===== src/rtl/kbd_pkg.sv =====
// Shared types and constants for the PS/2 scan-code decoder: event layout,
// scan-code-set-2 constants, PS/2 controller register map and FSM states.
package kbd_pkg;

  typedef struct packed {
    logic       sys;
    logic       brk;
    logic       ext;
    logic       perr;
    logic       caps;
    logic       alt;
    logic       ctrl;
    logic       shift;
    logic [7:0] code;
  } kbd_evt_t;

  localparam logic [7:0] SC_E0     = 8'hE0;
  localparam logic [7:0] SC_E1     = 8'hE1;
  localparam logic [7:0] SC_F0     = 8'hF0;
  localparam logic [7:0] SC_BAT    = 8'hAA;
  localparam logic [7:0] SC_ACK    = 8'hFA;
  localparam logic [7:0] SC_RESEND = 8'hFE;
  localparam logic [7:0] SC_ERR0   = 8'h00;
  localparam logic [7:0] SC_ERR1   = 8'hFF;
  localparam logic [7:0] SC_LSHIFT = 8'h12;
  localparam logic [7:0] SC_RSHIFT = 8'h59;
  localparam logic [7:0] SC_CTRL   = 8'h14;
  localparam logic [7:0] SC_ALT    = 8'h11;
  localparam logic [7:0] SC_CAPS   = 8'h58;

  localparam logic [3:0] KBD_ADR_CODE = 4'd0;
  localparam logic [3:0] KBD_ADR_STAT = 4'd1;
  localparam logic [7:0] KBD_CLR_DATA = 8'h00;

  // Pause sends E1 followed by seven more bytes that carry no key information.
  localparam logic [2:0] KBD_E1_SKIP = 3'd7;

  typedef enum logic [2:0] {
    StIdle,
    StRdStat,
    StGap1,
    StRdCode,
    StGap2,
    StClr,
    StDecode,
    StHold
  } kbd_state_e;

  function automatic logic is_sys_code(input logic [7:0] code);
    return code inside {SC_BAT, SC_ACK, SC_RESEND, SC_ERR0, SC_ERR1};
  endfunction

endpackage


===== src/rtl/kbd_evt_fifo.sv =====
// Synchronous event FIFO; a push into a full FIFO is kept only when a pop
// happens in the same cycle, otherwise it is dropped and the sticky overflow set.
module kbd_evt_fifo #(
  parameter int unsigned Depth = 16,
  parameter int unsigned Width = 16
) (
  input  logic             clk_i,
  input  logic             rst_ni,
  input  logic             push_i,
  input  logic [Width-1:0] data_i,
  input  logic             pop_i,
  output logic [Width-1:0] data_o,
  output logic             empty_o,
  output logic             ovf_o,
  input  logic             ovf_clr_i
);

  localparam int unsigned AddrW = $clog2(Depth);
  localparam int unsigned CntW  = $clog2(Depth + 1);

  logic [Width-1:0] r_mem [Depth];
  logic [AddrW-1:0] r_wptr;
  logic [AddrW-1:0] r_rptr;
  logic [CntW-1:0]  r_count;
  logic             r_ovf;

  logic w_full;
  logic w_empty;
  logic w_pop;
  logic w_push;

  assign w_full  = (r_count == CntW'(Depth));
  assign w_empty = (r_count == '0);
  assign w_pop   = pop_i && !w_empty;
  assign w_push  = push_i && (!w_full || w_pop);

  always_ff @(posedge clk_i or negedge rst_ni) begin
    if (!rst_ni) begin
      r_wptr  <= '0;
      r_rptr  <= '0;
      r_count <= '0;
      r_ovf   <= 1'b0;
    end else begin
      if (w_push) r_wptr <= r_wptr + 1'b1;
      if (w_pop)  r_rptr <= r_rptr + 1'b1;
      if (w_push && !w_pop)      r_count <= r_count + 1'b1;
      else if (!w_push && w_pop) r_count <= r_count - 1'b1;
      // A drop in the same cycle as a clear leaves the flag set.
      if (push_i && !w_push) r_ovf <= 1'b1;
      else if (ovf_clr_i)    r_ovf <= 1'b0;
    end
  end

  always_ff @(posedge clk_i) begin
    if (w_push) r_mem[r_wptr] <= data_i;
  end

  assign data_o  = w_empty ? '0 : r_mem[r_rptr];
  assign empty_o = w_empty;
  assign ovf_o   = r_ovf;

endmodule


===== src/rtl/kbd_scan_decoder.sv =====
// Bus master that fetches scan codes from the PS/2 controller on irq, decodes
// set-2 prefixes and modifiers, and queues 16-bit key events for the CPU.
module kbd_scan_decoder #(
  parameter int unsigned pFifoDepth = 16,
  parameter int unsigned pTimeout   = 255
) (
  input  logic        clk_i,
  input  logic        rst_ni,
  input  logic        kbd_irq_i,
  output logic        m_cyc_o,
  output logic        m_stb_o,
  output logic        m_cs_o,
  output logic        m_we_o,
  output logic [3:0]  m_adr_o,
  output logic [7:0]  m_dat_o,
  input  logic        m_ack_i,
  input  logic [7:0]  m_dat_i,
  output logic        evt_valid_o,
  input  logic        evt_ready_i,
  output logic [15:0] evt_o,
  output logic        irq_o,
  output logic        ovf_o,
  input  logic        ovf_clr_i,
  output logic        tmo_o
);

  import kbd_pkg::*;

  localparam int unsigned TmoW = $clog2(pTimeout + 1);

  kbd_state_e      r_state;
  logic            r_bus;
  logic            r_we;
  logic [3:0]      r_adr;
  logic            r_perr;
  logic [7:0]      r_code;
  logic [TmoW-1:0] r_tmo_cnt;
  logic            r_tmo;

  logic       r_brk, r_ext;
  logic [2:0] r_e1_cnt;
  logic       r_lshift, r_rshift, r_ctrl, r_alt, r_caps;

  logic       w_brk, w_ext;
  logic [2:0] w_e1_cnt;
  logic       w_lshift, w_rshift, w_ctrl, w_alt, w_caps;
  logic       w_push;
  kbd_evt_t   w_evt;
  logic       w_tmo_hit;
  logic       w_empty;

  assign w_tmo_hit = (r_tmo_cnt == TmoW'(pTimeout - 1));

  always_comb begin
    w_push   = 1'b0;
    w_evt    = '0;
    w_brk    = r_brk;
    w_ext    = r_ext;
    w_e1_cnt = r_e1_cnt;
    w_lshift = r_lshift;
    w_rshift = r_rshift;
    w_ctrl   = r_ctrl;
    w_alt    = r_alt;
    w_caps   = r_caps;
    if (r_perr) begin
      w_push    = 1'b1;
      w_evt.sys = 1'b1;
      w_evt.perr = 1'b1;
      w_evt.code = r_code;
      w_brk    = 1'b0;
      w_ext    = 1'b0;
      w_e1_cnt = '0;
    end else if (r_e1_cnt != '0) begin
      w_e1_cnt = r_e1_cnt - 3'd1;
      if (r_e1_cnt == 3'd1) begin
        w_push     = 1'b1;
        w_evt.ext  = 1'b1;
        w_evt.code = SC_E1;
      end
    end else if (r_code == SC_E1) begin
      w_e1_cnt = KBD_E1_SKIP;
    end else if (r_code == SC_E0) begin
      w_ext = 1'b1;
    end else if (r_code == SC_F0) begin
      w_brk = 1'b1;
    end else if (is_sys_code(r_code)) begin
      w_push     = 1'b1;
      w_evt.sys  = 1'b1;
      w_evt.code = r_code;
      w_brk      = 1'b0;
      w_ext      = 1'b0;
    end else begin
      // E0 12 / E0 59 are fake shifts emitted around navigation keys.
      case (r_code)
        SC_LSHIFT: if (!r_ext) w_lshift = !r_brk;
        SC_RSHIFT: if (!r_ext) w_rshift = !r_brk;
        SC_CTRL:   w_ctrl = !r_brk;
        SC_ALT:    w_alt  = !r_brk;
        SC_CAPS:   if (!r_brk) w_caps = !r_caps;
        default:   ;
      endcase
      w_push      = 1'b1;
      w_evt.brk   = r_brk;
      w_evt.ext   = r_ext;
      w_evt.caps  = w_caps;
      w_evt.alt   = w_alt;
      w_evt.ctrl  = w_ctrl;
      w_evt.shift = w_lshift | w_rshift;
      w_evt.code  = r_code;
      w_brk       = 1'b0;
      w_ext       = 1'b0;
    end
  end

  always_ff @(posedge clk_i or negedge rst_ni) begin
    if (!rst_ni) begin
      r_state   <= StIdle;
      r_bus     <= 1'b0;
      r_we      <= 1'b0;
      r_adr     <= '0;
      r_perr    <= 1'b0;
      r_code    <= '0;
      r_tmo_cnt <= '0;
      r_tmo     <= 1'b0;
      r_brk     <= 1'b0;
      r_ext     <= 1'b0;
      r_e1_cnt  <= '0;
      r_lshift  <= 1'b0;
      r_rshift  <= 1'b0;
      r_ctrl    <= 1'b0;
      r_alt     <= 1'b0;
      r_caps    <= 1'b0;
    end else begin
      r_tmo     <= 1'b0;
      r_tmo_cnt <= (r_bus && !m_ack_i) ? r_tmo_cnt + 1'b1 : '0;
      unique case (r_state)
        StIdle: begin
          if (kbd_irq_i) begin
            r_bus   <= 1'b1;
            r_we    <= 1'b0;
            r_adr   <= KBD_ADR_STAT;
            r_state <= StRdStat;
          end
        end
        StRdStat, StRdCode, StClr: begin
          if (m_ack_i) begin
            r_bus <= 1'b0;
            r_we  <= 1'b0;
            r_adr <= '0;
            if (r_state == StRdStat) begin
              r_perr  <= m_dat_i[0];
              r_state <= StGap1;
            end else if (r_state == StRdCode) begin
              r_code  <= m_dat_i;
              r_state <= StGap2;
            end else begin
              r_state <= StDecode;
            end
          end else if (w_tmo_hit) begin
            r_bus   <= 1'b0;
            r_we    <= 1'b0;
            r_adr   <= '0;
            r_tmo   <= 1'b1;
            r_state <= StIdle;
          end
        end
        StGap1: begin
          r_bus   <= 1'b1;
          r_we    <= 1'b0;
          r_adr   <= KBD_ADR_CODE;
          r_state <= StRdCode;
        end
        StGap2: begin
          r_bus   <= 1'b1;
          r_we    <= 1'b1;
          r_adr   <= KBD_ADR_STAT;
          r_state <= StClr;
        end
        StDecode: begin
          r_brk    <= w_brk;
          r_ext    <= w_ext;
          r_e1_cnt <= w_e1_cnt;
          r_lshift <= w_lshift;
          r_rshift <= w_rshift;
          r_ctrl   <= w_ctrl;
          r_alt    <= w_alt;
          r_caps   <= w_caps;
          r_state  <= StHold;
        end
        StHold:  r_state <= StIdle;
        default: r_state <= StIdle;
      endcase
    end
  end

  kbd_evt_fifo #(
    .Depth (pFifoDepth),
    .Width ($bits(kbd_evt_t))
  ) u_fifo (
    .clk_i     (clk_i),
    .rst_ni    (rst_ni),
    .push_i    (w_push && (r_state == StDecode)),
    .data_i    (w_evt),
    .pop_i     (evt_ready_i),
    .data_o    (evt_o),
    .empty_o   (w_empty),
    .ovf_o     (ovf_o),
    .ovf_clr_i (ovf_clr_i)
  );

  assign m_cyc_o     = r_bus;
  assign m_stb_o     = r_bus;
  assign m_cs_o      = r_bus;
  assign m_we_o      = r_we;
  assign m_adr_o     = r_adr;
  assign m_dat_o     = KBD_CLR_DATA;
  assign tmo_o       = r_tmo;
  assign evt_valid_o = !w_empty;
  assign irq_o       = !w_empty;

endmodule


===== config.mk =====
export PLATFORM = asap7
export DESIGN_NAME = kbd_scan_decoder
export DESIGN_NICKNAME = d
export VERILOG_FILES = /design/src/rtl/kbd_pkg.sv /design/src/rtl/kbd_evt_fifo.sv /design/src/rtl/kbd_scan_decoder.sv
export SDC_FILE = /design/constraint.sdc
export NUM_CORES = 1
export LEC_CHECK = 0
export BUFFER_PORTS_ARGS = -buffer_cell BUFx3_ASAP7_75t_R
export CAP_MARGIN = 20
export CORE_ASPECT_RATIO = 1.2
export CORE_MARGIN = 2
export CORE_UTILIZATION = 50
export CORNER = BC
export CTS_BUF_LIST = BUFx4_ASAP7_75t_R
export DETAILED_ROUTE_END_ITERATION = 12
export PLACE_DENSITY_LB_ADDON = 0.3
export SLEW_MARGIN = 10
export SYNTH_ARGS = -nofsm -noshare
export SYNTH_HDL_FRONTEND = slang
export SYNTH_SLANG_ARGS = --single-unit

===== constraint.sdc =====
# times in ps, capacitances in fF
create_clock -name clk_i -period 290 [get_ports clk_i]
set_clock_uncertainty 10 [all_clocks]
set_input_delay 43.5 -clock clk_i [delete_from_list [all_inputs] [get_ports clk_i]]
set_output_delay 43.5 -clock clk_i [all_outputs]
set_load 0.5 [all_outputs]

===== asap7_excerpts/config.mk =====
# Excerpt of asap7/config.mk
# A value set with ?= is a default, which the design's own settings replace.
export DONT_USE_CELLS          = *x1p*_ASAP7* *xp*_ASAP7*
export DONT_USE_CELLS          += SDF* ICG*
export IO_PLACER_H             ?= M4
export IO_PLACER_V             ?= M5
export MIN_ROUTING_LAYER       ?= M2
export MIN_CLK_ROUTING_LAYER   ?= M4
export MAX_ROUTING_LAYER       ?= M7

===== asap7_excerpts/tech.lef =====
# Excerpt of asap7/lef/asap7_tech_1x_201209.lef
LAYER M1
  TYPE ROUTING ;
  DIRECTION VERTICAL ;
  PITCH 0.036 ;
  WIDTH 0.018 ;
END M1
LAYER M2
  TYPE ROUTING ;
  DIRECTION HORIZONTAL ;
  WIDTH 0.018 ;
  PITCH 0.045 0.036 ;
END M2
LAYER M3
  TYPE ROUTING ;
  DIRECTION VERTICAL ;
  PITCH 0.036 ;
  WIDTH 0.018 ;
END M3
LAYER M4
  TYPE ROUTING ;
  DIRECTION HORIZONTAL ;
  PITCH 0.048 ;
  WIDTH 0.024 ;
END M4
LAYER M5
  TYPE ROUTING ;
  DIRECTION VERTICAL ;
  PITCH 0.048 ;
  WIDTH 0.024 ;
END M5
LAYER M6
  TYPE ROUTING ;
  DIRECTION HORIZONTAL ;
  PITCH 0.064 ;
  WIDTH 0.032 ;
END M6
LAYER M7
  TYPE ROUTING ;
  DIRECTION VERTICAL ;
  PITCH 0.064 ;
  WIDTH 0.032 ;
  TYPE ROUTING ;
  DIRECTION VERTICAL ;
END M7
# Excerpt of asap7/lef/asap7sc7p5t_28_R_1x_220121a.lef
SITE asap7sc7p5t
  CLASS CORE ;
  SIZE 0.054 BY 0.270 ;
END asap7sc7p5t

===== asap7_excerpts/setRC.tcl =====
# Excerpt of asap7/setRC.tcl
# kohm/um and fF/um, for estimates until the routed wires are extracted.
set_layer_rc -layer M2 -resistance 4.62311E-02 -capacitance 1.84542E-01
set_layer_rc -layer M3 -resistance 3.63251E-02 -capacitance 1.53955E-01
set_layer_rc -layer M4 -resistance 2.03083E-02 -capacitance 1.89434E-01
set_layer_rc -layer M5 -resistance 1.93005E-02 -capacitance 1.71593E-01
set_layer_rc -layer M6 -resistance 1.18619E-02 -capacitance 1.76146E-01
set_layer_rc -layer M7 -resistance 1.25311E-02 -capacitance 1.47030E-01
set_wire_rc -signal -resistance 3.23151E-02 -capacitance 1.73323E-01
set_wire_rc -clock -resistance 5.13971E-02 -capacitance 1.44549E-01

===== asap7_excerpts/cells.lib =====
/* Excerpt of the cell library that the flow read, with its values unchanged. Cells: for some kinds
   of gate, the type with the most instances after synthesis. Some cells of the worst setup path
   after synthesis are included. Delay tables are given for some arcs of that path, cut to the rows
   and columns near its slews and loads. Where several tables fit an arc's edges, the slowest sets
   its delay; tables that set no delay on this path are left out. The other tables are samples, cut
   to their first index points. Units and nominal conditions, the same in each file, are given once.
   Other cells, attributes and tables are omitted. */
/* asap7/lib/NLDM/asap7sc7p5t_AO_RVT_FF_nldm_211120.lib.gz */
library (asap7sc7p5t_AO_RVT_FF_nldm_211120) {
  delay_model : table_lookup;
  capacitive_load_unit (1,ff);
  leakage_power_unit : "1pW";
  time_unit : "1ps";
  voltage_unit : "1V";
  input_threshold_pct_fall : 50;
  input_threshold_pct_rise : 50;
  nom_temperature : 0;
  nom_voltage : 0.77;
  output_threshold_pct_fall : 50;
  output_threshold_pct_rise : 50;
  slew_lower_threshold_pct_fall : 10;
  slew_lower_threshold_pct_rise : 10;
  slew_upper_threshold_pct_fall : 90;
  slew_upper_threshold_pct_rise : 90;
  operating_conditions (PVT_0P77V_0C) {
    process : 1;
    temperature : 0;
    voltage : 0.77;
  }
  lu_table_template (delay_template_7x7_x1) {
    variable_1 : input_net_transition;
    variable_2 : total_output_net_capacitance;
  }
  cell (AO22x1_ASAP7_75t_R) {
    area : 0.13122;
    pin (Y) {
      direction : output;
      function : "(A1 * A2) + (B1 * B2)";
      max_capacitance : 46.08;
      timing () {
        related_pin : "B1";
        timing_sense : positive_unate;
        timing_type : combinational;
        when : "(!A1 * A2 * B2)";
        cell_fall (delay_template_7x7_x1) {
          index_1 ("10, 20");
          index_2 ("0.72, 1.44");
          values ( \
            "19.3033, 21.6672", \
            "22.463, 24.8038" \
          );
        }
      }
    }
    pin (A1) {
      direction : input;
      capacitance : 0.415121;
      rise_capacitance : 0.415121;
      fall_capacitance : 0.414887;
    }
    pin (A2) {
      direction : input;
      capacitance : 0.451093;
      rise_capacitance : 0.445555;
      fall_capacitance : 0.451093;
    }
    pin (B1) {
      direction : input;
      capacitance : 0.439486;
      rise_capacitance : 0.439486;
      fall_capacitance : 0.434294;
    }
    pin (B2) {
      direction : input;
      capacitance : 0.466129;
      rise_capacitance : 0.466129;
      fall_capacitance : 0.465552;
    }
  }
}
/* asap7/lib/NLDM/asap7sc7p5t_INVBUF_RVT_FF_nldm_220122.lib.gz */
library (asap7sc7p5t_INVBUF_RVT_FF_nldm_211120) {
  lu_table_template (delay_template_7x7_x1) {
    variable_1 : input_net_transition;
    variable_2 : total_output_net_capacitance;
  }
  cell (BUFx2_ASAP7_75t_R) {
    area : 0.0729;
    pin (Y) {
      direction : output;
      function : "A";
      max_capacitance : 92.16;
      timing () {
        related_pin : "A";
        timing_sense : positive_unate;
        timing_type : combinational;
        cell_fall (delay_template_7x7_x1) {
          index_1 ("5, 10");
          index_2 ("1.44, 2.88, 5.76");
          values ( \
            "13.3951, 15.6055, 19.421", \
            "15.033, 17.2451, 21.0313" \
          );
        }
      }
    }
    pin (A) {
      direction : input;
      capacitance : 0.577042;
      rise_capacitance : 0.577042;
      fall_capacitance : 0.576706;
    }
  }
  cell (INVx1_ASAP7_75t_R) {
    area : 0.04374;
    leakage_power () {
      value : 32.6162;
    }
    pin (Y) {
      direction : output;
      function : "!A";
      max_capacitance : 46.08;
    }
    pin (A) {
      direction : input;
      capacitance : 0.683716;
      rise_capacitance : 0.683678;
      fall_capacitance : 0.683716;
    }
  }
}
/* asap7/lib/NLDM/asap7sc7p5t_OA_RVT_FF_nldm_211120.lib.gz */
library (asap7sc7p5t_OA_RVT_FF_nldm_211120) {
  lu_table_template (delay_template_7x7_x1) {
    variable_1 : input_net_transition;
    variable_2 : total_output_net_capacitance;
  }
  cell (OA211x2_ASAP7_75t_R) {
    area : 0.11664;
    pin (Y) {
      direction : output;
      function : "(A1 * B * C) + (A2 * B * C)";
      max_capacitance : 92.16;
      timing () {
        related_pin : "B";
        timing_sense : positive_unate;
        timing_type : combinational;
        when : "(A1 * A2 * C)";
        cell_fall (delay_template_7x7_x1) {
          index_1 ("20, 40");
          index_2 ("1.44, 2.88");
          values ( \
            "30.2822, 33.1619", \
            "37.2423, 40.0897" \
          );
        }
      }
    }
    pin (A1) {
      direction : input;
      capacitance : 0.541166;
      rise_capacitance : 0.536639;
      fall_capacitance : 0.541166;
    }
    pin (A2) {
      direction : input;
      capacitance : 0.570419;
      rise_capacitance : 0.570067;
      fall_capacitance : 0.570419;
    }
    pin (B) {
      direction : input;
      capacitance : 0.437017;
      rise_capacitance : 0.437017;
      fall_capacitance : 0.430291;
    }
    pin (C) {
      direction : input;
      capacitance : 0.447261;
      rise_capacitance : 0.447261;
      fall_capacitance : 0.439142;
    }
  }
}
/* asap7/lib/NLDM/asap7sc7p5t_SIMPLE_RVT_FF_nldm_211120.lib.gz */
library (asap7sc7p5t_SIMPLE_RVT_FF_nldm_250407) {
  lu_table_template (delay_template_7x7) {
    variable_1 : input_net_transition;
    variable_2 : total_output_net_capacitance;
  }
  power_lut_template (power_template_7x7) {
    variable_1 : input_transition_time;
    variable_2 : total_output_net_capacitance;
  }
  cell (FAx1_ASAP7_75t_R) {
    area : 0.20412;
    pin (CON) {
      direction : output;
      function : "(!A * !B) + (!A * !CI) + (!B * !CI)";
      max_capacitance : 46.08;
      timing () {
        related_pin : "B";
        timing_sense : negative_unate;
        timing_type : combinational;
        when : "(!A * CI)";
        cell_rise (delay_template_7x7) {
          index_1 ("10, 20");
          index_2 ("1.44, 2.88");
          values ( \
            "20.2073, 27.7432", \
            "23.1567, 30.7468" \
          );
        }
      }
    }
    pin (SN) {
      direction : output;
      function : "(A * B * !CI) + (A * !B * CI) + (!A * B * CI) + (!A * !B * !CI)";
      max_capacitance : 46.08;
    }
    pin (A) {
      direction : input;
      capacitance : 2.04328;
      rise_capacitance : 2.04328;
      fall_capacitance : 2.0414;
    }
    pin (B) {
      direction : input;
      capacitance : 2.24198;
      rise_capacitance : 2.23871;
      fall_capacitance : 2.24198;
    }
    pin (CI) {
      direction : input;
      capacitance : 1.65129;
      rise_capacitance : 1.64904;
      fall_capacitance : 1.65129;
    }
  }
  cell (NAND2x1_ASAP7_75t_R) {
    area : 0.08748;
    cell_leakage_power : 73.0228;
    leakage_power () {
      value : 73.0228;
    }
    pin (Y) {
      direction : output;
      function : "(!A) + (!B)";
      max_capacitance : 46.08;
      internal_power () {
        related_pin : "B";
        rise_power (power_template_7x7) {
          index_1 ("5, 10, 20");
          index_2 ("0.72, 1.44");
          values ( \
            "0.258992, 0.283162", \
            "0.236216, 0.257186", \
            "0.228164, 0.240709" \
          );
        }
      }
    }
    pin (A) {
      direction : input;
      capacitance : 1.07898;
      rise_capacitance : 1.07898;
      fall_capacitance : 1.04531;
    }
    pin (B) {
      direction : input;
      capacitance : 1.08055;
      rise_capacitance : 1.07894;
      fall_capacitance : 1.08055;
    }
  }
  cell (NOR2x1_ASAP7_75t_R) {
    area : 0.08748;
    pin (Y) {
      direction : output;
      function : "(!A * !B)";
      max_capacitance : 46.08;
      timing () {
        related_pin : "A";
        timing_sense : negative_unate;
        timing_type : combinational;
        cell_fall (delay_template_7x7) {
          index_1 ("20, 40");
          index_2 ("0.72, 1.44, 2.88");
          values ( \
            "10.7685, 13.0528, 16.8839", \
            "13.8616, 16.8677, 21.8466" \
          );
        }
      }
    }
    pin (A) {
      direction : input;
      capacitance : 1.08944;
      rise_capacitance : 1.05275;
      fall_capacitance : 1.08944;
    }
    pin (B) {
      direction : input;
      capacitance : 1.10419;
      rise_capacitance : 1.10419;
      fall_capacitance : 1.10223;
    }
  }
  cell (XNOR2x2_ASAP7_75t_R) {
    area : 0.16038;
    pin (Y) {
      direction : output;
      function : "(A * B) + (!A * !B)";
      max_capacitance : 92.16;
      timing () {
        related_pin : "B";
        timing_sense : non_unate;
        timing_type : combinational;
        cell_rise (delay_template_7x7) {
          index_1 ("5, 10");
          index_2 ("1.44, 2.88");
          values ( \
            "20.2804, 22.5535", \
            "21.748, 24.0141" \
          );
        }
      }
    }
    pin (A) {
      direction : input;
      capacitance : 1.08224;
      rise_capacitance : 1.07583;
      fall_capacitance : 1.08224;
    }
    pin (B) {
      direction : input;
      capacitance : 1.01434;
      rise_capacitance : 1.01434;
      fall_capacitance : 0.918217;
    }
  }
}
/* asap7/lib/NLDM/asap7sc7p5t_SEQ_RVT_FF_nldm_220123.lib */
library (asap7sc7p5t_SEQ_RVT_FF_nldm_220123) {
  power_lut_template (passive_power_template_7x1) {
    variable_1 : input_transition_time;
  }
  cell (DFFHQNx1_ASAP7_75t_R) {
    area : 0.2916;
    leakage_power () {
      value : 150.698;
    }
    pin (QN) {
      direction : output;
      function : "IQN";
      max_capacitance : 46.08;
    }
    pin (CLK) {
      direction : input;
      capacitance : 0.52201;
      rise_capacitance : 0.517449;
      fall_capacitance : 0.52201;
      internal_power () {
        when : "(!D * !QN)";
        fall_power (passive_power_template_7x1) {
          index_1 ("5, 10");
          values ( \
            "0.729938, 0.724046" \
          );
        }
      }
    }
    pin (D) {
      direction : input;
      capacitance : 0.62135;
      rise_capacitance : 0.62135;
      fall_capacitance : 0.619256;
    }
    ff (IQN,IQNN) {
      clocked_on : "CLK";
      next_state : "!D";
    }
  }
}

======== Use of the excerpt's cells after synthesis ========
cells by type
  cell type                      number  area (sq um)
  DFFHQNx1                       256     74.650
  INVx1                          200     8.748
  NAND2x1                        168     14.697
  OA211x2                        134     15.630
  BUFx2                          133     9.696
  NOR2x1                         27      2.362
  XNOR2x2                        10      1.604
  AO22x1                         4       0.525
  FAx1                           1       0.204
  types not in the excerpt (35)  899     106.944
  total                          1832    235.059

======== Cell delays on the worst setup path before layout ========
No wires, ideal clock.
launch
  path kind ............................... register -> register
  clock arrival at the launching flip-flop .. 0.0 ps
arc by arc
  cell type    arc      edges       input transition (ps)  fanout  load capacitance (fF)  arc delay (ps)  output arrival (ps)
  DFFASRHQNx1  CLK->QN  rise->rise  0.0                    7       4.73                   51.0            51.0
  AND4x2       A->Y     rise->rise  38.0                   4       3.52                   36.5            87.5
  AOI211x1     A1->Y    rise->fall  18.9                   5       2.35                   20.6            108.1
  OA211x2      B->Y     fall->fall  32.6                   1       0.58                   32.9            141.0
  BUFx2        A->Y     fall->fall  9.1                    5       5.18                   20.0            161.0
  MAJx2        C->Y     fall->fall  15.9                   1       2.24                   23.7            184.7
  FAx1         B->CON   fall->rise  11.6                   2       1.47                   20.8            205.5
  NOR2x1       A->Y     rise->fall  37.2                   1       0.43                   12.3            217.8
  AO22x1       B1->Y    fall->fall  12.9                   1       0.92                   20.9            238.7
  XNOR2x2      B->Y     fall->rise  9.4                    1       0.62                   20.3            259.0
end of the path
  arrival time ............................ 259.0 ps
  data required time ...................... 265.3 ps
  setup slack ............................. 6.4 ps

==> impl_metrics.yaml <==
clock_tree:
  clock_latency_ps: 78
  cts_buffer_depth: 3
  tritoncts: "done"
  cts-root-buf: "BUFx4"
  numCtsBuffers: 52
  clk_pin_slew_ps: 14
  cts_sinks: 304
  cts_max_level: 2
sta:
  maxSlewHeadroom_pct: 43.8
  maxSlewViolCount: 0
  worstMarginPinSlew_ps: 180
  rsz0062_at_grt: "yes"
  timing.fmax_ghz: 2.96
  setup_viol: 16
  period_needed_ps: 338
  fin_crit_sh_pct: 117
  fin_tns_setup_ps: -727
  fin_ws_ps: -48.2
  holdWs_ps: 5.36
  hold_violations: 0
power:
  ir_drop_v: 0.00793
  p_leak_nw: 172
  power.density_nw_per_um2: 30500
  fin_total_pwr_w: 0.00787
placement:
  dpl_cell_area_um2: 240
  hpwl_um: 3510
  portBuffers: 38
  routabilityCongestion: 0.560
  dp_slack_ps: 6.50
logic_synthesis:
  syn_area_per_cell_um2: 0.128
  async_flop_share_pct: 15.8
  synth_top_cell_by_area: "DFFHQNx1"
  synth_common_cells: "DFFHQNx1 (256), INVx1 (200), NAND2x1 (168)"
  synthFlopType: "DFFHQNx1"
  ys_types: 44
  synth_most_common_cell: "DFFHQNx1"
  synth_area_um2: 235
  ys_ff_latch: 304
  synth.area.top_cells: "DFFHQNx1 (32%), DFFASRHQNx1 (7.7%), OA21x2 (6.8%)"
  post-synth-top-area-fraction_pct: 31.8
  synth_seq_area_share_pct: 39.5
  ys_warn_count: 1
  synthCells: 1832
route:
  vias: 17100
  drc_errors: 0
  wl_m4_um: 631
  drt_first_pass_iters: 4
  wl_um: 5490
  route.m3.wl_um: 2780
  vias_per_cell: 7.85
  routedWlPerCell_um: 2.52
  drtIter0Drc: 373
  drtAntennaViolNets: 0
  routedLengthm2_um: 1990
outcome:
  violations: "negative setup slack"
  outcome: "finished with violations"
worst_setup_path:
  crit_type: "reg2out"
  cp.required_ps: 237
  r2r_slack_ps: 3
  cp-end-kind: "primary output"
  path_max_fanout: 23
  critPathArrivalTime_ps: 285
  critPathLaunchType: "register"
die:
  num_rows: 87
  die_area_um2: 660
  io_pins: 50
  die_h_um: 27.8
  start_util_pct: 50.8
  design.core.area_um2: 463
  die_w_um: 23.8
layout:
  area_growth_syn_to_layout_pct: 9.87
  fillers: 2403
  fin_area_um2: 258
  multiInputGateArea_um2: 119
  diodes: 0
  drive_above_1_share_pct: 34.3
  regArea_um2: 92.8
  fin_nets: 1984
job:
  cap_violations: 0
global_route:
  grt_use_total_pct: 9.74
  grt_pass1_vias: 15500
  grt_pass1_wl_um: 8350
  grt_max_degree: 60
  grt-ovfl-total: 0
min_path:
  hold_path_class: "in2reg"
through the flow:
step           util (%)  std cells
2_1_floorplan         -       1889
3_3_place_gp       51.8       2012
3_5_place_dp       51.8       2012
4_1_cts            55.4       2168
5_1_grt            55.8       2181
6_report           55.8       2181
metal layers:
layer,track usage [%],part of all wire [%],vias up
M5,1.47,1.6,0
M4,2.42,11,97
M2,22.4,36,9489
M6,0,0,0
M7,0,0,-
M3,20.8,51,1061
M1,-,-,6473
placed cells by master, fill, tap and decap left out, drive strengths merged, types with 10 or more instances in the layout:
cell type	n
AND2	44
AND3	128
AND4	12
AO21	155
AO31	23
AOI21	124
BUF	277
DFFASRHQN	48
DFFHQN	256
INV	218
NAND2	173
NOR2	27
OA21	157
OA211	134
OAI21	31
OR3	76
OR4	11
TIEHI	48
TIELO	11
XNOR2	10
flip-flops by register name, summed over array words and instances, names as in the netlist:
signal          count
m_adr_o             1
m_cs_o              1
m_we_o              1
r_alt               1
r_brk               1
r_caps              1
r_code              8
r_ctrl              1
r_e1_cnt            3
r_ext               1
r_lshift            1
r_perr              1
r_rshift            1
r_state             3
r_tmo_cnt           8
tmo_o               1
u_fifo.ovf_o        1
u_fifo.r_count      5
u_fifo.r_mem      256
u_fifo.r_rptr       4
u_fifo.r_wptr       4
final cells by class:
cell class / instances / share of cell area (%)
clock buffers: 74 / 2.92
clock inverters: 18 / 0.418
inverters: 200 / 3.40
multi-input cells: 1149 / 46.0
flip-flops and latches: 304 / 36.0
well taps: 174 / 1.96
tie cells: 59 / 0.999
repair buffers: 203 / 8.30
where the power goes:
| part | internal, W | switching (W) | total, W |
|---|---|---|---|
| Sequential | 0.00226 | 0.000269 | 0.00252 |
| Combinational | 0.00206 | 0.00204 | 0.00411 |
| Clock | 0.000621 | 0.000616 | 0.00124 |
path summary, 6_finish.rpt:
check                                     startpoint                    to  cells past startpoint
worst max register to register     u_fifo.r_count[2]    u_fifo.r_mem[0][5]                      6
worst max-delay path                u_fifo.r_rptr[1]             evt_o[11]                      8
min in group asynchronous                     rst_ni              r_lshift                      3
worst min-delay path                      m_dat_i[1]             r_code[1]                      5
worst min register to register  u_fifo.r_mem[12][13]  u_fifo.r_mem[12][13]                      1
max in group asynchronous                     rst_ni     u_fifo.r_count[3]                      3
worst max-delay path: stages, from the launching register on:
cell	delay, ps
DFFASRHQNx1	43
BUFx6f	17
INVx2	9
BUFx10	18
OA211x2	39
OR3x1	22
AND3x1	15
OA21x2	18
BUFx3	13
timing repair:
action,CTS,global route
hold buffers,42,0
setup buffers,6,11
pin swaps,16,21
gates cloned,16,2
endpoints found under the setup margin,18,30
resized for setup,67,6
endpoints found under the hold margin,72,0
logic make-up (layout without fill, tap and decap cells):
family / Yosys count / in the layout / share of synthesized area [%]
buffers and inverters: 377 / 495 / 9.98
other: 2 / 59 / 0.0372
DFF: 304 / 304 / 39.5
and+or+nand+nor: 489 / 489 / 18.8
xor gates and xnor gates: 12 / 12 / 0.819
AOI/OAI and AO/OA: 646 / 646 / 30.8
adders and majority gates: 2 / 2 / 0.143
Note: power is estimated with default switching activity, not from simulation.
